--- src/rtl/pipe_skid_reg.sv ---
`default_nettype none
// ============================================================================
//  Module   : pipe_skid_reg
//  Purpose  : Elastic valid/ready pipeline-stage register with a 2-entry skid
//             buffer and synchronous flush to a bubble payload.
//             Optional performance counters when PIPE_SKID_PERF_EN is defined.
//  Revision : 1.0 - initial release
// ============================================================================
module pipe_skid_reg #(
    parameter int                DATA_W    = 96,
    parameter logic [DATA_W-1:0] NOP_VALUE = {DATA_W{1'b0}},
    parameter int                CNT_W     = 16
) (
    input  logic              clk,
    input  logic              rst,
    input  logic              flush,
    input  logic              in_valid,
    output logic              in_ready,
    input  logic [DATA_W-1:0] in_data,
    output logic              out_valid,
    input  logic              out_ready,
    output logic [DATA_W-1:0] out_data,
    output logic [1:0]        occupancy
`ifdef PIPE_SKID_PERF_EN
    ,
    output logic [CNT_W-1:0]  stall_cnt,
    output logic [CNT_W-1:0]  flush_cnt
`endif
);

    typedef enum logic [1:0] {
        S_EMPTY = 2'd0,
        S_BUSY  = 2'd1,
        S_FULL  = 2'd2
    } state_t;

    state_t            r_state;
    logic [DATA_W-1:0] r_main;
    logic [DATA_W-1:0] r_skid;
    logic              w_acc;
    logic              w_fire;

    // Handshake outputs decode state only, so ready never combinationally
    // depends on out_ready.
    assign in_ready  = (r_state != S_FULL);
    assign out_valid = (r_state != S_EMPTY);
    assign out_data  = r_main;
    assign occupancy = r_state;

    assign w_acc  = in_valid && in_ready;
    assign w_fire = out_valid && out_ready;

    // Elaborates to nothing for legal parameter values.
    if (DATA_W < 1 || CNT_W < 1) begin : g_bad_params
    end

    always_ff @(posedge clk or posedge rst) begin
        if (rst) begin
            r_state <= S_EMPTY;
            r_main  <= NOP_VALUE;
            r_skid  <= NOP_VALUE;
        end else if (flush) begin
            r_state <= S_EMPTY;
            r_main  <= NOP_VALUE;
            r_skid  <= NOP_VALUE;
        end else begin
            case (r_state)
                S_EMPTY: begin
                    if (w_acc) begin
                        r_state <= S_BUSY;
                        r_main  <= in_data;
                    end
                end
                S_BUSY: begin
                    if (w_acc && w_fire) begin
                        r_main  <= in_data;
                    end else if (w_acc) begin
                        r_state <= S_FULL;
                        r_skid  <= in_data;
                    end else if (w_fire) begin
                        r_state <= S_EMPTY;
                        r_main  <= NOP_VALUE;
                    end
                end
                S_FULL: begin
                    if (w_fire) begin
                        r_state <= S_BUSY;
                        r_main  <= r_skid;
                        r_skid  <= NOP_VALUE;
                    end
                end
                default: begin
                    r_state <= S_EMPTY;
                    r_main  <= NOP_VALUE;
                    r_skid  <= NOP_VALUE;
                end
            endcase
        end
    end

`ifdef PIPE_SKID_PERF_EN
    logic [CNT_W-1:0] r_stall_cnt;
    logic [CNT_W-1:0] r_flush_cnt;

    // Saturating counters; only rst clears them, flush leaves them intact.
    always_ff @(posedge clk or posedge rst) begin
        if (rst) begin
            r_stall_cnt <= '0;
            r_flush_cnt <= '0;
        end else begin
            if (out_valid && !out_ready && (r_stall_cnt != {CNT_W{1'b1}}))
                r_stall_cnt <= r_stall_cnt + CNT_W'(1);
            if (flush && (r_state != S_EMPTY) && (r_flush_cnt != {CNT_W{1'b1}}))
                r_flush_cnt <= r_flush_cnt + CNT_W'(1);
        end
    end

    assign stall_cnt = r_stall_cnt;
    assign flush_cnt = r_flush_cnt;
`endif

endmodule
`default_nettype wire

--- config.mk ---
export PLATFORM = asap7
export DESIGN_NAME = pipe_skid_reg
export DESIGN_NICKNAME = d
export VERILOG_FILES = /design/src/rtl/pipe_skid_reg.sv
export SDC_FILE = /design/constraint.sdc
export NUM_CORES = 1
export LEC_CHECK = 0
export BUFFER_PORTS_ARGS = -buffer_cell BUFx3_ASAP7_75t_R
export CORE_ASPECT_RATIO = 1.2
export CORE_UTILIZATION = 50
export CORNER = WC
export CTS_BUF_LIST = BUFx16f_ASAP7_75t_R
export DETAILED_ROUTE_END_ITERATION = 8
export PLACE_DENSITY = 0.84
export SETUP_SLACK_MARGIN = 10.0
export SYNTH_ARGS = -nofsm -noshare
export SYNTH_HDL_FRONTEND = slang
export SYNTH_SLANG_ARGS = --single-unit
--- constraint.sdc ---
# times in ps, capacitances in fF
create_clock -name clk -period 1310 [get_ports clk]
set_clock_uncertainty 20 [all_clocks]
set_input_delay 131 -clock clk [delete_from_list [all_inputs] [get_ports clk]]
set_output_delay 131 -clock clk [all_outputs]
set_load 3 [all_outputs]
--- asap7_excerpts/config.mk ---
# From asap7/config.mk (excerpt)
# A value set with ?= is a default, which the design's own settings replace.
export DONT_USE_CELLS          = *x1p*_ASAP7* *xp*_ASAP7*
export DONT_USE_CELLS          += SDF* ICG*
export PLACE_DENSITY ?= 0.60
export MIN_ROUTING_LAYER       ?= M2
export MIN_CLK_ROUTING_LAYER   ?= M4
export MAX_ROUTING_LAYER       ?= M7
--- asap7_excerpts/tech.lef ---
# From asap7/lef/asap7_tech_1x_201209.lef (excerpt)
LAYER M1
  TYPE ROUTING ;
  DIRECTION VERTICAL ;
  PITCH 0.036 ;
  WIDTH 0.018 ;
END M1
LAYER M2
  TYPE ROUTING ;
  DIRECTION HORIZONTAL ;
  WIDTH 0.018 ;
  PITCH 0.045 0.036 ;
END M2
LAYER M3
  TYPE ROUTING ;
  DIRECTION VERTICAL ;
  PITCH 0.036 ;
  WIDTH 0.018 ;
END M3
LAYER M4
  TYPE ROUTING ;
  DIRECTION HORIZONTAL ;
  PITCH 0.048 ;
  WIDTH 0.024 ;
END M4
LAYER M5
  TYPE ROUTING ;
  DIRECTION VERTICAL ;
  PITCH 0.048 ;
  WIDTH 0.024 ;
END M5
LAYER M6
  TYPE ROUTING ;
  DIRECTION HORIZONTAL ;
  PITCH 0.064 ;
  WIDTH 0.032 ;
END M6
LAYER M7
  TYPE ROUTING ;
  DIRECTION VERTICAL ;
  PITCH 0.064 ;
  WIDTH 0.032 ;
  TYPE ROUTING ;
  DIRECTION VERTICAL ;
END M7
# From asap7/lef/asap7sc7p5t_28_R_1x_220121a.lef (excerpt)
SITE asap7sc7p5t
  CLASS CORE ;
  SIZE 0.054 BY 0.270 ;
END asap7sc7p5t
--- asap7_excerpts/setRC.tcl ---
# From asap7/setRC.tcl (excerpt)
# kohm/um and fF/um, for estimates until the routed wires are extracted.
set_layer_rc -layer M2 -resistance 4.62311E-02 -capacitance 1.84542E-01
set_layer_rc -layer M3 -resistance 3.63251E-02 -capacitance 1.53955E-01
set_layer_rc -layer M4 -resistance 2.03083E-02 -capacitance 1.89434E-01
set_layer_rc -layer M5 -resistance 1.93005E-02 -capacitance 1.71593E-01
set_layer_rc -layer M6 -resistance 1.18619E-02 -capacitance 1.76146E-01
set_layer_rc -layer M7 -resistance 1.25311E-02 -capacitance 1.47030E-01
set_wire_rc -signal -resistance 3.23151E-02 -capacitance 1.73323E-01
set_wire_rc -clock -resistance 5.13971E-02 -capacitance 1.44549E-01
--- asap7_excerpts/cells.lib ---
/* Excerpt of the cell library that the flow read, with its values unchanged. Cells: for some kinds
   of gate, the type with the most instances after synthesis of the first run. Some cells of the
   worst setup path after layout of the first run are included. Delay tables are given for some arcs
   of that path. Where several tables fit an arc's edges, the slowest sets its delay; tables that
   set no delay on this path are left out. Units and nominal conditions, the same in each file, are
   given once. Everything else is left out. */
/* asap7/lib/NLDM/asap7sc7p5t_AO_RVT_SS_nldm_211120.lib.gz */
library (asap7sc7p5t_AO_RVT_SS_nldm_211120) {
  delay_model : table_lookup;
  capacitive_load_unit (1,ff);
  leakage_power_unit : "1pW";
  time_unit : "1ps";
  voltage_unit : "1V";
  input_threshold_pct_fall : 50;
  input_threshold_pct_rise : 50;
  nom_temperature : 100;
  nom_voltage : 0.63;
  output_threshold_pct_fall : 50;
  output_threshold_pct_rise : 50;
  slew_lower_threshold_pct_fall : 10;
  slew_lower_threshold_pct_rise : 10;
  slew_upper_threshold_pct_fall : 90;
  slew_upper_threshold_pct_rise : 90;
  operating_conditions (PVT_0P63V_100C) {
    process : 1;
    temperature : 100;
    voltage : 0.63;
  }
  lu_table_template (delay_template_7x7_x1) {
    variable_1 : input_net_transition;
    variable_2 : total_output_net_capacitance;
  }
  cell (AO211x2_ASAP7_75t_R) {
    area : 0.23328;
    leakage_power () {
      value : 2513.79;
    }
    pin (Y) {
      direction : output;
      function : "(A1 * A2) + (B) + (C)";
      max_capacitance : 92.16;
      timing () {
        related_pin : "C";
        timing_sense : positive_unate;
        timing_type : combinational;
        when : "(A1 * !A2 * !B)";
        cell_rise (delay_template_7x7_x1) {
          index_1 ("5, 10, 20, 40, 80, 160, 320");
          index_2 ("1.44, 2.88, 5.76, 11.52, 23.04, 46.08, 92.16");
          values ( \
            "30.3268, 36.03, 46.019, 64.8414, 101.875, 175.715, 323.241", \
            "31.931, 37.6281, 47.6114, 66.4461, 103.48, 177.329, 324.849", \
            "35.5353, 41.2141, 51.2941, 70.1111, 107.11, 180.926, 328.456", \
            "42.7297, 48.4014, 58.3731, 77.2288, 114.307, 188.174, 335.711", \
            "54.8279, 60.7239, 70.8862, 89.7783, 126.825, 200.687, 348.236", \
            "72.3301, 78.7306, 89.261, 108.323, 145.591, 219.319, 366.9", \
            "98.3706, 105.578, 116.836, 136.247, 173.492, 247.307, 394.86" \
          );
        }
      }
    }
    pin (A1) {
      direction : input;
      capacitance : 0.843544;
      rise_capacitance : 0.834482;
      fall_capacitance : 0.843544;
    }
    pin (A2) {
      direction : input;
      capacitance : 0.793978;
      rise_capacitance : 0.789468;
      fall_capacitance : 0.793978;
    }
    pin (B) {
      direction : input;
      capacitance : 0.768002;
      rise_capacitance : 0.759513;
      fall_capacitance : 0.768002;
    }
    pin (C) {
      direction : input;
      capacitance : 0.807729;
      rise_capacitance : 0.807729;
      fall_capacitance : 0.805662;
    }
  }
}
/* asap7/lib/NLDM/asap7sc7p5t_INVBUF_RVT_SS_nldm_220122.lib.gz */
library (asap7sc7p5t_INVBUF_RVT_SS_nldm_211120) {
  lu_table_template (delay_template_7x7_x1) {
    variable_1 : input_net_transition;
    variable_2 : total_output_net_capacitance;
  }
  cell (INVx1_ASAP7_75t_R) {
    area : 0.04374;
    leakage_power () {
      value : 707.158;
    }
    pin (Y) {
      direction : output;
      function : "!A";
      max_capacitance : 46.08;
    }
    pin (A) {
      direction : input;
      capacitance : 0.578766;
      rise_capacitance : 0.578766;
      fall_capacitance : 0.578112;
    }
  }
  cell (INVx3_ASAP7_75t_R) {
    area : 0.0729;
    pin (Y) {
      direction : output;
      function : "!A";
      max_capacitance : 92.16;
      timing () {
        related_pin : "A";
        timing_sense : negative_unate;
        timing_type : combinational;
        cell_rise (delay_template_7x7_x1) {
          index_1 ("5, 10, 20, 40, 80, 160, 320");
          index_2 ("1.44, 2.88, 5.76, 11.52, 23.04, 46.08, 92.16");
          values ( \
            "7.89883, 11.0951, 17.2875, 29.6614, 54.2702, 103.538, 201.881", \
            "9.6285, 12.7958, 19.0848, 31.4124, 56.0521, 105.197, 203.59", \
            "12.6526, 16.4988, 22.6516, 35.0887, 59.7013, 108.839, 207.188", \
            "16.6741, 22.0196, 30.0672, 42.6919, 67.225, 116.441, 214.339", \
            "21.7425, 29.1648, 40.5314, 56.9898, 82.3563, 130.745, 229.26", \
            "28.1855, 38.4913, 54.226, 77.2966, 110.864, 160.448, 259.1", \
            "36.462, 50.1739, 71.7124, 103.946, 150.707, 218.588, 320.473" \
          );
        }
      }
    }
    pin (A) {
      direction : input;
      capacitance : 1.64217;
      rise_capacitance : 1.64217;
      fall_capacitance : 1.6398;
    }
  }
}
/* asap7/lib/NLDM/asap7sc7p5t_OA_RVT_SS_nldm_211120.lib.gz */
library (asap7sc7p5t_OA_RVT_SS_nldm_211120) {
  cell (OAI21x1_ASAP7_75t_R) {
    area : 0.11664;
    leakage_power () {
      value : 1909.21;
    }
    pin (Y) {
      direction : output;
      function : "(!A1 * !A2) + (!B)";
      max_capacitance : 46.08;
    }
    pin (A1) {
      direction : input;
      capacitance : 1.02824;
      rise_capacitance : 1.02824;
      fall_capacitance : 1.01848;
    }
    pin (A2) {
      direction : input;
      capacitance : 0.874367;
      rise_capacitance : 0.874367;
      fall_capacitance : 0.872499;
    }
    pin (B) {
      direction : input;
      capacitance : 1.16756;
      rise_capacitance : 1.16664;
      fall_capacitance : 1.16756;
    }
  }
}
/* asap7/lib/NLDM/asap7sc7p5t_SEQ_RVT_SS_nldm_220123.lib */
library (asap7sc7p5t_SEQ_RVT_SS_nldm_220123) {
  cell (DFFASRHQNx1_ASAP7_75t_R) {
    area : 0.37908;
    leakage_power () {
      value : 4004.39;
    }
    pin (QN) {
      direction : output;
      function : "IQN";
      max_capacitance : 46.08;
    }
    pin (CLK) {
      direction : input;
      capacitance : 0.433982;
      rise_capacitance : 0.433982;
      fall_capacitance : 0.433396;
    }
    pin (D) {
      direction : input;
      capacitance : 0.527811;
      rise_capacitance : 0.527811;
      fall_capacitance : 0.521693;
    }
    pin (RESETN) {
      direction : input;
      capacitance : 0.704025;
      rise_capacitance : 0.704025;
      fall_capacitance : 0.701066;
    }
    pin (SETN) {
      direction : input;
      capacitance : 1.02641;
      rise_capacitance : 1.02641;
      fall_capacitance : 1.0259;
    }
    ff (IQN,IQNN) {
      clear : "!SETN";
      clocked_on : "CLK";
      next_state : "!D";
      preset : "!RESETN";
    }
  }
}
/* asap7/lib/NLDM/asap7sc7p5t_SIMPLE_RVT_SS_nldm_211120.lib.gz */
library (asap7sc7p5t_SIMPLE_RVT_SS_nldm_211120) {
  cell (OR5x1_ASAP7_75t_R) {
    area : 0.11664;
    leakage_power () {
      value : 872.959;
    }
    pin (Y) {
      direction : output;
      function : "(A) + (B) + (C) + (D) + (E)";
      max_capacitance : 46.08;
    }
    pin (A) {
      direction : input;
      capacitance : 0.483058;
      rise_capacitance : 0.483058;
      fall_capacitance : 0.480976;
    }
    pin (B) {
      direction : input;
      capacitance : 0.434739;
      rise_capacitance : 0.428503;
      fall_capacitance : 0.434739;
    }
    pin (C) {
      direction : input;
      capacitance : 0.433194;
      rise_capacitance : 0.425076;
      fall_capacitance : 0.433194;
    }
    pin (D) {
      direction : input;
      capacitance : 0.434474;
      rise_capacitance : 0.424912;
      fall_capacitance : 0.434474;
    }
    pin (E) {
      direction : input;
      capacitance : 0.47167;
      rise_capacitance : 0.461119;
      fall_capacitance : 0.47167;
    }
  }
}
Cells and area after synthesis of the first run, for the excerpt's cell types
{ "synth_cells_by_type": {"columns": ["cell_type", "n", "area_um2"], "rows": [
  ["INVx1", 291, 12.728],
  ["DFFASRHQNx1", 194, 73.542],
  ["OAI21x1", 192, 22.395],
  ["AO211x2", 97, 22.628],
  ["OR5x1", 96, 11.197],
  ["INVx3", 1, 0.073],
  ["other types (18)", 240, 26.113],
  ["total", 1111, 168.676]
]} }

Slew, load and delay along the final worst setup path of the first run
Extracted parasitics: loads include the wires, and delays are computed at the effective capacitance, not at the whole load.
{ "layout_path_start": {"kind": "register to register", "launch_clock_arrival_ps": 83.0} }
{ "layout_arcs": {"columns": ["cell_type", "pins", "edges", "input_wire_delay_ps", "in_slew_ps", "output_load_fF", "arc_delay_ps"], "rows": [
  ["DFFASRHQNx1", "CLK->QN", "rise->fall", 0.0, 18.3, 5.69, 128.7],
  ["INVx3", "A->Y", "fall->rise", 0.4, 88.0, 42.72, 122.0],
  ["AO211x2", "C->Y", "rise->rise", 4.4, 225.2, 27.24, 166.8],
  ["AOI21x1", "A2->Y", "rise->fall", 5.6, 214.5, 8.68, 92.0],
  ["BUFx5", "A->Y", "fall->fall", 0.8, 135.1, 69.77, 127.5],
  ["OAI21x1", "A1->Y", "fall->rise", 34.2, 198.2, 0.72, 43.9]
]} }
{ "layout_path_end": {"t_arrival_ps": 809.4, "required_time_ps": 1331.2, "path_slack_ps": 521.7} }

==> results.md, run 1 <==
- The critical path goes through INVx3 -> AO211x2 -> AOI21x1 -> BUFx5 -> OAI21x1.
- Clock-pin slew was measured on the worst setup and hold paths at between 20 and 25 ps.
- The detailed-router iteration count before antenna repair is 4.
- The violation count after the first detailed-route iteration is 187.
- Entering global routing, the biggest net connects 100 pins.
- Of all nets on the critical path, the largest fanout is between 50 and 60.
- For this run the aggregate overflow at the end of global routing stands at 0.
- The endpoint kind of the worst setup timing path is a register.
- After synthesis, flip-flops and latches occupy 43.60% of the total area.
- The data arrival time of the critical path is 809 ps.
- The number of remaining DRC errors is 0.
- The leakage power of the design is 1999 nW.
- Once detail routing completed, the nets flagged for antenna violations numbered 0.
- The floorplan row count is 74.
- Summing all multi-input logic gate instances after layout gives a little over 70 sq um.
- For this design the ratio of total power to cell area is 1573 nW/um^2.
- IR analysis of the VDD net gives a maximum drop of just under 0.001 V.
- CTS placed an instance of BUFx16f_ASAP7_75t_R at the clock tree root.
- The data required time of the worst path is 1331 ps.
- Registers take 73.54 sq um.
- The kind of start point of the critical path is a register.
- The post-route minimum period is 788.3 ps.
- The first global-routing pass estimated 5.835 mm of wire.
- The number of gates given a new drive strength after cts is 0.
- The number of global-route vias before repair is 11.14k.
- The number of H-tree levels is 4.
- The fill cell instance count of the final layout is around 1.6k.
- The cell type of the slowest stage on the worst timing path is AO211x2_ASAP7_75t_R.
- In this run the deepest clock path goes through 2 buffers.
- The ratio of cells with drive above 1 in the final layout is roughly a quarter.
- Setup repair after global routing left no endpoint under its margin.
- The HPWL after detailed placement is around 2.4 mm.
- The clock insertion delay at the later pin of the skew report is 84 ps.
- Dividing the detail-routed via count by the number of cells gives ~7.5.
- The number of nets in the finished design is 1520.
- In this run the cell area of the synthesized design comes to roughly 170 sq um.
- The clock tree from TritonCTS is built.
- The global placement routability congestion is ~0.53.
- The die covers 415.1 sq um.
- The number of buffers inserted by post-CTS setup repair is 0.
- The hold-fix buffer count after cts is 0.
- The routed via count is 11.87k.
- After detailed routing, the average wire length per cell comes to 2.373 microns.
- The total clock buffers created by CTS is 17.
- After technology mapping, the gate count stands at 1111.
- The effective utilization at floorplan is about half.
- The average cell area after synthesis is 0.1518 sq um.
- The timing-limited maximum frequency is 1269 MHz.
- The horizontal die dimension is 18.77 microns.
- The post-synthesis to final-layout area growth is 17.09%.
- Max-cap violations in this run came to 0.
- The setup total negative slack is 0 ps.
- The number of hold-slack violations in the final timing report came to 0.
- The clock sink count is 194.
- The global router's overall resource usage is 11.05%.
- The run finished with clean final reports.
- Setup violations remaining at the end of the flow were counted as 0.
- The count of warnings emitted by yosys is 1.
- By startpoint and endpoint, the worst setup path is classified as reg -> reg.
- The die height is 22.12 microns.
- For this run, the number of standard cells in the final layout without fillers is 1580.
- The post-synthesis sequential element count is 194.
- Including well taps, the total number of placed cells is 1548.
- The worst max-slew margin expressed relative to the limit is 10.48%.
- The final number of max-transition violations is 0.
- The area of the core is roughly 330 sq um.
- 0 antenna diodes ended up in the layout.
- The total detailed-routing wirelength is 3.749 mm.
- For the pin with the worst max-slew slack, the measured transition is 286.5 ps.
- Port buffering added 200 buffers.
- Of the available clock period, the critical path in the final layout requires 60.17%.
- For this design the top-level I/O count stands at 201.
- After synthesis, the netlist uses 24 different library cells.
- The largest single stage delay on the critical path is around 170 ps.
- The worst hold-check path type is in -> reg.
-- flip-flops by register name (all words and copies together), names as in the netlist --
| signal | cells |
|---|---|
| out_data | 96 |
| occupancy | 2 |
| r_skid | 96 |
-- where the power goes --
part	leakage (nW)	switching (mW)	total, mW	internal (mW)
clock	138	0.0566	0.130	0.0733
sequential	378	0.00644	0.105	0.0979
combinational	1480	0.0474	0.0758	0.0269
-- worst paths after layout --
kind / from / endpoint / slack (ps) / depth (start not counted)
worst min register to register: r_skid[17] / r_skid[17] / 61 / 1
worst max-delay path: occupancy[1] / out_data[12] / 522 / 5
max in group asynchronous: rst / r_skid[37] / 990 / 3
min in group asynchronous: rst / out_data[76] / 63 / 2
worst max register to register: occupancy[1] / out_data[12] / 522 / 5
worst min-delay path: in_data[26] / out_data[26] / 55 / 3
-- stage by stage --
step	cell area (sq um)	power [mW]	hold slack, ps	setup slack [ps]	util (%)
final	197.5	0.3106	55.02	521.7	59.05
after global routing	197.5	0.3199	51.18	501.1	59.05
after CTS	197.5	0.3117	50.55	540.8	59.05
after detailed placement	190.9	0.1819	61.92	536.8	57.07
after global placement	190.9	0.1812	60.94	558.8	57.07
after floorplan	177.1	0.1607	59.14	223.1	-
-- cells in the mapped netlist --
master / n / area, sq um
AND2x2_ASAP7_75t_R: 2 / 0.1750
AND3x1_ASAP7_75t_R: 2 / 0.1750
AO211x2_ASAP7_75t_R: 97 / 22.63
AO21x1_ASAP7_75t_R: 3 / 0.2624
AOI211x1_ASAP7_75t_R: 1 / 0.1750
AOI21x1_ASAP7_75t_R: 1 / 0.1166
AOI22x1_ASAP7_75t_R: 96 / 14.00
BUFx12f_ASAP7_75t_R: 1 / 0.2624
BUFx2_ASAP7_75t_R: 88 / 6.415
BUFx3_ASAP7_75t_R: 22 / 1.925
BUFx4f_ASAP7_75t_R: 1 / 0.1166
BUFx6f_ASAP7_75t_R: 9 / 1.312
DFFASRHQNx1_ASAP7_75t_R: 194 / 73.54
INVx1_ASAP7_75t_R: 291 / 12.73
INVx2_ASAP7_75t_R: 2 / 0.1166
INVx3_ASAP7_75t_R: 1 / 0.07290
NAND2x1_ASAP7_75t_R: 5 / 0.4374
NOR2x1_ASAP7_75t_R: 1 / 0.08748
OA211x2_ASAP7_75t_R: 1 / 0.1166
OA21x2_ASAP7_75t_R: 2 / 0.2041
OAI21x1_ASAP7_75t_R: 192 / 22.39
OR3x1_ASAP7_75t_R: 2 / 0.1750
OR5x1_ASAP7_75t_R: 96 / 11.20
TIEHIx1_ASAP7_75t_R: 1 / 0.04374
-- logic make-up after synthesis --
logic type,after synthesis,share of synthesized area [%]
other,1,0.02593
AO/OA/AOI/OAI,393,35.51
AND/OR/NAND/NOR,108,7.261
buffers and inverters,415,13.61
flip-flops,194,43.60
-- layout make-up --
type / count / area share (%)
Clock buffer: 17 / 2.761
Clock inverter: 15 / 0.5980
Inverter: 294 / 6.570
Multi-Input combinational cell: 501 / 36.53
Sequential cell: 194 / 37.24
Tap cell: 148 / 2.185
Tie cell: 194 / 4.296
Timing Repair Buffer: 217 / 9.818
-- metal layers --
| metal | part of all wire (%) | vias to the layer above | routed length [microns] | global-route usage, % |
|---|---|---|---|---|
| M1 | - | 4230 | - | - |
| M2 | 33 | 6639 | 1228 | 23.73 |
| M3 | 54 | 860 | 2021 | 24.42 |
| M4 | 10 | 139 | 374 | 2.896 |
| M5 | 3.3 | 0 | 124 | 2.765 |
| M6 | 0 | 0 | 0 | 0 |
| M7 | 0 | - | 0 | 0 |
-- cell usage in the layout (no fill, tap or decap), types with 3 or more instances in the layout --
master                     n
INVx5_ASAP7_75t_R          4
AO211x2_ASAP7_75t_R       97
INVx4_ASAP7_75t_R          5
DFFASRHQNx1_ASAP7_75t_R  194
INVx2_ASAP7_75t_R          3
BUFx5_ASAP7_75t_R          9
NAND2x1_ASAP7_75t_R        5
AOI22x1_ASAP7_75t_R       96
OR5x1_ASAP7_75t_R         96
BUFx16f_ASAP7_75t_R       17
INVx1_ASAP7_75t_R        292
BUFx3_ASAP7_75t_R        201
BUFx2_ASAP7_75t_R          4
OAI21x1_ASAP7_75t_R      192
INVx3_ASAP7_75t_R          5
TIEHIx1_ASAP7_75t_R      194
-- critical path, delay by kind of cell, from the launching register on --
| kind | cells | cell delay, ps |
|---|---|---|
| flip-flops | 1 | 129 |
| AO/OA/AOI/OAI | 3 | 303 |
| buffers and inverters | 2 | 249 |
Note: power is estimated with default switching activity, not from simulation.
==> run 2, diff against run 1 <==
PLACE_DENSITY = 0.87   (was 0.84)
clock period = 630 ps   (was 1310 ps; I/O delays follow)
==> run 2 against run 1 <==
Hold slack got worse by 55 ps; design area rose by 4.8%; sequential share of layout area fell by 1.7 points; critical path depth fell by 2; clock power rose by 110%; sequential power rose by 110%; die area did not move; non-clock buffer count rose by 110; global-route usage rose by 0.20 points; core utilization rose by 2.9 points; first-iteration DRC count rose by 80%; flip-flop and latch count did not move; largest power group unchanged; highest routed layer is now M7.
==> results.md, run 2 (synthesized netlist as in run 1, its figures left out) <==
- The leakage power of the design is 2121 nW (+6.1%).
- The clock sink count is 194 (unchanged).
- The most frequent standard cell in the layout excluding fill and tap cells is INVx1_ASAP7_75t_R.
- The global router's overall resource usage was 11.25% (+0.20 points).
- STA classifies the critical path endpoint as an output pin.
- By startpoint and endpoint, the worst setup path is classified as reg -> out.
- The smallest clock period supported by the final layout is computed as 543.1 ps.
- The die height was 22.12 microns (unchanged).
- The global placement routability congestion was 0.5431 (+2.0%).
- The clock insertion delay at the later pin of the skew report is 84 ps (about the same).
- The number of gates given a new drive strength after cts came to 0 (unchanged).
- The total setup violations reported at the end of the flow is 0 (unchanged).
- The first-pass GRT wire length is 6.011 mm (+3.0%).
- The total detailed-routing wirelength came to 3.821 mm (+1.9%).
- The number of nets in the finished design is 1630 (+7.2%).
- The number of hold-slack violations in the final timing report is 0 (unchanged).
- The clock-pin slew reported for the worst setup and hold paths after clock tree synthesis is 20 ps (about the same).
- The worst register-to-register path begins at occupancy[1].
- Dividing the final minimum period by the clock period gives between 80% and 90%.
- The flow ran to the end, and the final reports show no timing, DRC or antenna violations.
- The ratio of cells with drive above 1 in the final layout was 30.05% (+5.3 points).
- The number of global-route vias before repair is 11.80k (+5.9%).
- The critical-path maximum fanout came to 37 (-37%).
- The root buffer cell chosen for the clock tree is BUFx16f_ASAP7_75t_R.
- The data required time of the worst path is 547 ps (-784 ps).
- The data arrival time of the critical path was 460 ps (-349 ps).
- The violation count after the first detailed-route iteration is 336 (+80%).
- The horizontal die dimension is 18.77 microns (unchanged).
- The number of remaining DRC errors is 0 (unchanged).
- The highest ir drop seen on vdd is 0.002411 V (+150%).
- The worst hold-check path type is in -> async.
- Tracing the worst setup path back leads to its startpoint at occupancy[1].
- The worst max-slew margin expressed relative to the limit was 15.33% (+4.8 points).
- The effective utilization at floorplan is 50.43% (unchanged).
- The number of placed I/O pins is 201 (unchanged).
- The final number of max-transition violations came to 0 (unchanged).
- The number of H-tree levels was 4 (unchanged).
- The number of port buffers is 200 (unchanged).
- The buffer depth of the longest clock path was 2 (unchanged).
- The area growth from synthesis to layout is 22.74%.
- The number of antenna diodes came to 0 (unchanged).
- Setup repair after global routing left no endpoint under its margin.
- The cell type of the slowest stage on the worst timing path is DFFASRHQNx1_ASAP7_75t_R.
- The total power density per cell area came to 3196 nW/um^2 (+100%).
- The clock tree from TritonCTS is built.
- The number of maximum-capacitance violations was 0 (unchanged).
- The pin count of the biggest net entering global routing was 90 (-10%).
- The total clock buffers created by CTS is 17 (unchanged).
- The wire length per cell is 2.262 microns (-4.7%).
- The routed via count is 12.46k (+5.0%).
- The total half-perimeter wirelength after legalization and detailed placement was 2.471 mm (+4.7%).
- The setup total negative slack was 0 ps (unchanged).
- The count of non-filler cells in the finished layout is 1689 (+6.9%).
- The kind of start point of the critical path is a register.
- The area of the die is 415.1 sq um (unchanged).
- The remaining number of nets flagged by the antenna check after routing was 0 (unchanged).
- The detailed-route vias per instance was 7.380 (-1.8%).
- The area of the core is 334.5 sq um (unchanged).
- The aggregate global routing overflow is 0 (unchanged).
- Traced cell by cell, the critical path runs through INVx3 -> BUFx2 -> BUFx3.
- The actual slew at the worst max-slew pin is 271.0 ps (-15.52 ps).
- The timing-limited maximum frequency is ~1800 MHz.
- The detailed-router iteration count before antenna repair is 4 (unchanged).
- In the layout the commonest cells are 292 x INVx1_ASAP7_75t_R, 204 x BUFx3_ASAP7_75t_R, 194 x DFFASRHQNx1_ASAP7_75t_R, 194 x TIEHIx1_ASAP7_75t_R, 192 x OAI21x1_ASAP7_75t_R.
- The delay of the slowest cell on the worst path is 128 ps (-39 ps).
- The number of placed instances, taps included came to 1562 (+0.90%).
- The floorplan row count is 74 (unchanged).
## run 2: cell types whose count changed in the layout (fill, tap and decap cells not counted)
| cell | previous run | this run |
|---|---|---|
| INVx5_ASAP7_75t_R | 4 | 1 |
| CKINVDCx5p33_ASAP7_75t_R | 0 | 4 |
| CKINVDCx6p67_ASAP7_75t_R | 0 | 1 |
| INVx4_ASAP7_75t_R | 5 | 1 |
| INVx6_ASAP7_75t_R | 0 | 3 |
| BUFx2_ASAP7_75t_R | 4 | 107 |
| BUFx6f_ASAP7_75t_R | 2 | 6 |
| INVx3_ASAP7_75t_R | 5 | 3 |
| BUFx3_ASAP7_75t_R | 201 | 204 |
## run 2: power breakdown
part / total (mW) / switching, mW / internal, mW
sequential: 0.217 / 0.0133 / 0.204
combinational: 0.167 / 0.102 / 0.0634
clock: 0.278 / 0.123 / 0.154
## run 2: through the flow
| step | hold WS [ps] | worst slack (ps) | area [sq um] | power [mW] | utilization, % |
|---|---|---|---|---|---|
| floorplan | 50.30 | 93.10 | 177.1 | 0.3320 | - |
| global placement | 61.41 | 136.7 | 192.3 | 0.3759 | 57.48 |
| detailed placement | 62.22 | 130.1 | 192.3 | 0.3778 | 57.48 |
| CTS | 0.7325 | 82.97 | 207.0 | 0.6612 | 61.90 |
| global route | 1.581 | 67.93 | 207.0 | 0.6795 | 61.90 |
| finish | 0.4344 | 86.92 | 207.0 | 0.6617 | 61.90 |
## run 2: critical path, delay by kind of cell, from the launching register on
family | cells | cell delay (ps)
buf+inv | 3 | 241
flops | 1 | 128
## run 2: repair_timing
action / CTS / global route
hold endpoints to repair: 96 / 0
setup buffers: 0 / 0
endpoints found under the setup margin: 0 / 0
hold buffers: 96 / 0
## run 2: final timing paths
kind,end,slack [ps],cells after the start
setup / recovery,occupancy[1],87,3
hold / removal,r_skid[91],0.4,2
setup reg to reg,out_data[71],125,5
hold reg to reg,r_skid[56],62,1
max in group asynchronous,out_data[10],401,3
min in group clk,out_data[29],12,4
## run 2: routing by layer
| layer | up-vias | routed length [microns] | global-route usage [%] |
|---|---|---|---|
| M5 | 4 | 164 | 3.752 |
| M6 | 2 | 0 | 0 |
| M7 | - | 1 | 0 |
| M2 | 6897 | 1249 | 24.79 |
| M4 | 159 | 401 | 2.342 |
| M1 | 4449 | - | - |
| M3 | 953 | 2005 | 24.11 |
## run 2: cell type report
type	count	area [sq um]
Multi-Input combinational cell	501	72.16
Tap cell	148	4.316
Inverter	294	13.01
Fill cell	1397	127.4
Clock buffer	17	5.453
Clock inverter	14	2.333
Sequential cell	194	73.54
Timing Repair Buffer	327	27.75
Tie cell	194	8.486
==> run 3, diff against run 2 <==
PLACE_DENSITY = 0.8   (was 0.87)
==> run 3 against run 2 <==
Clock power fell by 3%; hold slack worse by 10 ps; flip-flop and latch count unchanged; highest routed layer is now M5; critical path depth increased by 2; largest cell class unchanged; largest power group unchanged; critical endpoint is now in_ready; sequential share of layout area up 0.32 points; critical path type unchanged; power decreased by 1.2%; the flow now finishes with violations (negative hold slack).
==> results.md, run 3 (synthesized netlist as in run 1, its figures left out) <==
- In this run the critical register-to-register path is launched from occupancy[0].
- The number of global-route vias before repair is 11.78k (-0.19%).
- The final number of max-transition violations is 0 (unchanged).
- The area of the core is 334.5 sq um (unchanged).
- The highest ir drop seen on vdd is 0.002387 V (-0.98%).
- The number of H-tree levels is 4 (unchanged).
- STA classifies the critical path endpoint as an output pin.
- The buffer depth of the longest clock path is 2 (unchanged).
- The pin count of the biggest net entering global routing is 83 (-7.8%).
- The total half-perimeter wirelength after legalization and detailed placement came to 2.400 mm (-2.9%).
- The worst setup path is of the reg -> out kind.
- The total clock buffers created by CTS came to 17 (unchanged).
- The routed via count came to 12.27k (-1.5%).
- The M3 wire length is 2.027 mm (+1.1%).
- The number of port buffers was 200 (unchanged).
- The wire length on M4 is 412 microns (+2.7%).
- The clock sink count was 194 (unchanged).
- The effective utilization at floorplan came to 50.43% (unchanged).
- The worst max-slew margin expressed relative to the limit is 15.64% (+0.32 points).
- The run finished, with violations left.
- The critical-path maximum fanout is 66 (+78%).
- The checks that failed: negative hold slack.
- The post-synthesis to final-layout area growth is 21.66%.
- The area of the die is 415.1 sq um (unchanged).
- The core occupancy in the finished layout is 61.36% (-0.54 points).
- The clock root buffer is BUFx16f_ASAP7_75t_R.
- In the layout the commonest cells are 291 x INVx1_ASAP7_75t_R, 205 x BUFx3_ASAP7_75t_R, 194 x DFFASRHQNx1_ASAP7_75t_R, 194 x TIEHIx1_ASAP7_75t_R, 192 x OAI21x1_ASAP7_75t_R.
- The number of nets in the finished design is 1624 (-0.37%).
- The worst hold margin is -9.985 ps (-10.42 ps).
- The share of total power in the clock network came to 41.5% (-0.5 points).
- The ratio of cells with drive above 1 in the final layout is 29.84% (-0.21 points).
- The net switching share of the total power was 35.71% (-0.32 points).
- The global placement routability congestion is 0.5392 (-0.72%).
- TritonCTS built the clock tree.
- The detailed-route vias per instance is 7.292 (-1.2%).
- The kind of start point of the critical path is a register.
- The data arrival time of the critical path was 494 ps (+34 ps).
- The clock-pin slew reported for the worst setup and hold paths after clock tree synthesis is 19 ps (about the same).
- The floorplan row count was 74 (unchanged).
- The detailed-router iteration count before antenna repair is 4 (unchanged).
- The data required time of the worst path is 547 ps (about the same).
- The remaining number of nets flagged by the antenna check after routing is 0 (unchanged).
- The number of buffers inserted by post-CTS setup repair is 0 (unchanged).
- The global router's overall resource usage was 11.50% (+0.25 points).
- The number of placed I/O pins is 201 (unchanged).
- Tracing the worst setup path back leads to its startpoint at occupancy[1].
- The worst hold-check path type is in -> async.
- The part of the cycle the worst path needs is 91.59% (+5.4 points).
- The leakage power of the design is 2106 nW (-0.73%).
- The total power density per cell area is 3186 nW/um^2 (-0.31%).
- The total setup violations reported at the end of the flow is 0 (unchanged).
- The violation count after the first detailed-route iteration was 278 (-17%).
- The post-route minimum period is 577.0 ps (+33.92 ps).
- The switching component of the power was 0.2335 mW (-2.1%).
- The clock insertion delay at the later pin of the skew report came to 86 ps (+2 ps).
- The first-pass GRT wire length was 6.113 mm (+1.7%).
- The number of antenna diodes is 0 (unchanged).
- Leaving out fill and tap cells, the most frequent cell in the layout is INVx1_ASAP7_75t_R.
- The aggregate global routing overflow is 0 (unchanged).
- The total routed wire length on the M2 layer is 1.271 mm (+1.8%).
- The sequential power share is 33.2% (+0.4 points).
- The actual slew at the worst max-slew pin is 269.9 ps (-1.014 ps).
- The setup total negative slack came to 0 ps (unchanged).
- The number of maximum-capacitance violations came to 0 (unchanged).
- The die height is 22.12 microns (unchanged).
- The number of remaining DRC errors is 0 (unchanged).
- Setup repair after global routing left no endpoint under its margin.
- The combinational group share of total power is 25.3% (about the same).
- The wire length per cell came to 2.277 microns (+0.67%).
- The total detailed-routing wirelength is 3.833 mm (+0.31%).
- The timing-limited maximum frequency is 1733 MHz (-5.9%).
- The horizontal die dimension is 18.77 microns (unchanged).
- The cell-internal power came to 0.4183 mW (-0.69%).
- The number of hold-slack violations in the final timing report is 16 (+16).
run 3: changes by cell type in the layout (fill, tap and decap cells not counted), sizes merged:
cell,delta
INV,+5
CKINVDC,-5
BUF,-6
run 3: path summary, 6_finish.rpt:
check | endpoint | slack [ps] | cells after the start
min | out_data[73] | -10 | 2
min reg2reg | r_skid[80] | 61 | 1
max | in_ready | 53 | 5
min in group clk | out_data[88] | 13 | 4
max in group asynchronous | out_data[95] | 386 | 3
max reg2reg | out_data[46] | 111 | 5
run 3: final cells by class:
class	count	area [sq um]
inverter	294	13.01
clock buffer	17	5.453
clock inverter	14	1.123
tap	148	4.316
timing repair buffer	321	27.13
fill	1617	129.3
tie	194	8.486
multi-input combinational	501	72.16
sequential	194	73.54
run 3: power groups by stage:
stage	Combinational (mW)	Clock, mW	Sequential (mW)
2_1_floorplan	0.114	0	0.218
3_3_place_gp	0.156	0	0.220
3_5_place_dp	0.157	0	0.220
4_1_cts	0.165	0.273	0.217
5_1_grt	0.173	0.281	0.218
6_report	0.165	0.271	0.217
run 3: per-layer routing:
layer / track usage, % / part of all wire (%) / vias to the layer above
M1: - / - / 4437
M2: 25.10 / 33 / 6791
M3: 25.20 / 53 / 914
M4: 2.906 / 11 / 131
M5: 2.853 / 3.2 / 0
M6: 0 / 0 / 0
M7: 0 / 0 / -
run 3: per-stage QoR:
step / hold slack, ps / setup slack, ps / cells / total power [mW] / area, sq um
final: -9.985 / 52.99 / 1683 / 0.6539 / 205.2
after global routing: 0.2346 / 35.24 / 1683 / 0.6732 / 205.2
after CTS: 2.143 / 50.43 / 1683 / 0.6557 / 205.2
after detailed placement: 61.75 / 119.8 / 1556 / 0.3774 / 191.6
after global placement: 60.97 / 125.7 / 1556 / 0.3763 / 191.6
after floorplan: 50.30 / 93.10 / 1304 / 0.3320 / 177.1
run 3: timing repair:
| item | CTS | global route |
|---|---|---|
| setup endpoints to repair | 0 | 0 |
| endpoints found under the hold margin | 96 | 0 |
| hold buffers | 96 | 0 |
| gates resized for setup | 0 | 0 |
run 3: critical path, stage by stage, from the launching register on:
cell and delay (ps):
DFFASRHQNx1_ASAP7_75t_R 129, INVx3_ASAP7_75t_R 36, BUFx3_ASAP7_75t_R 125, AND2x2_ASAP7_75t_R 66, INVx1_ASAP7_75t_R 15, BUFx3_ASAP7_75t_R 32
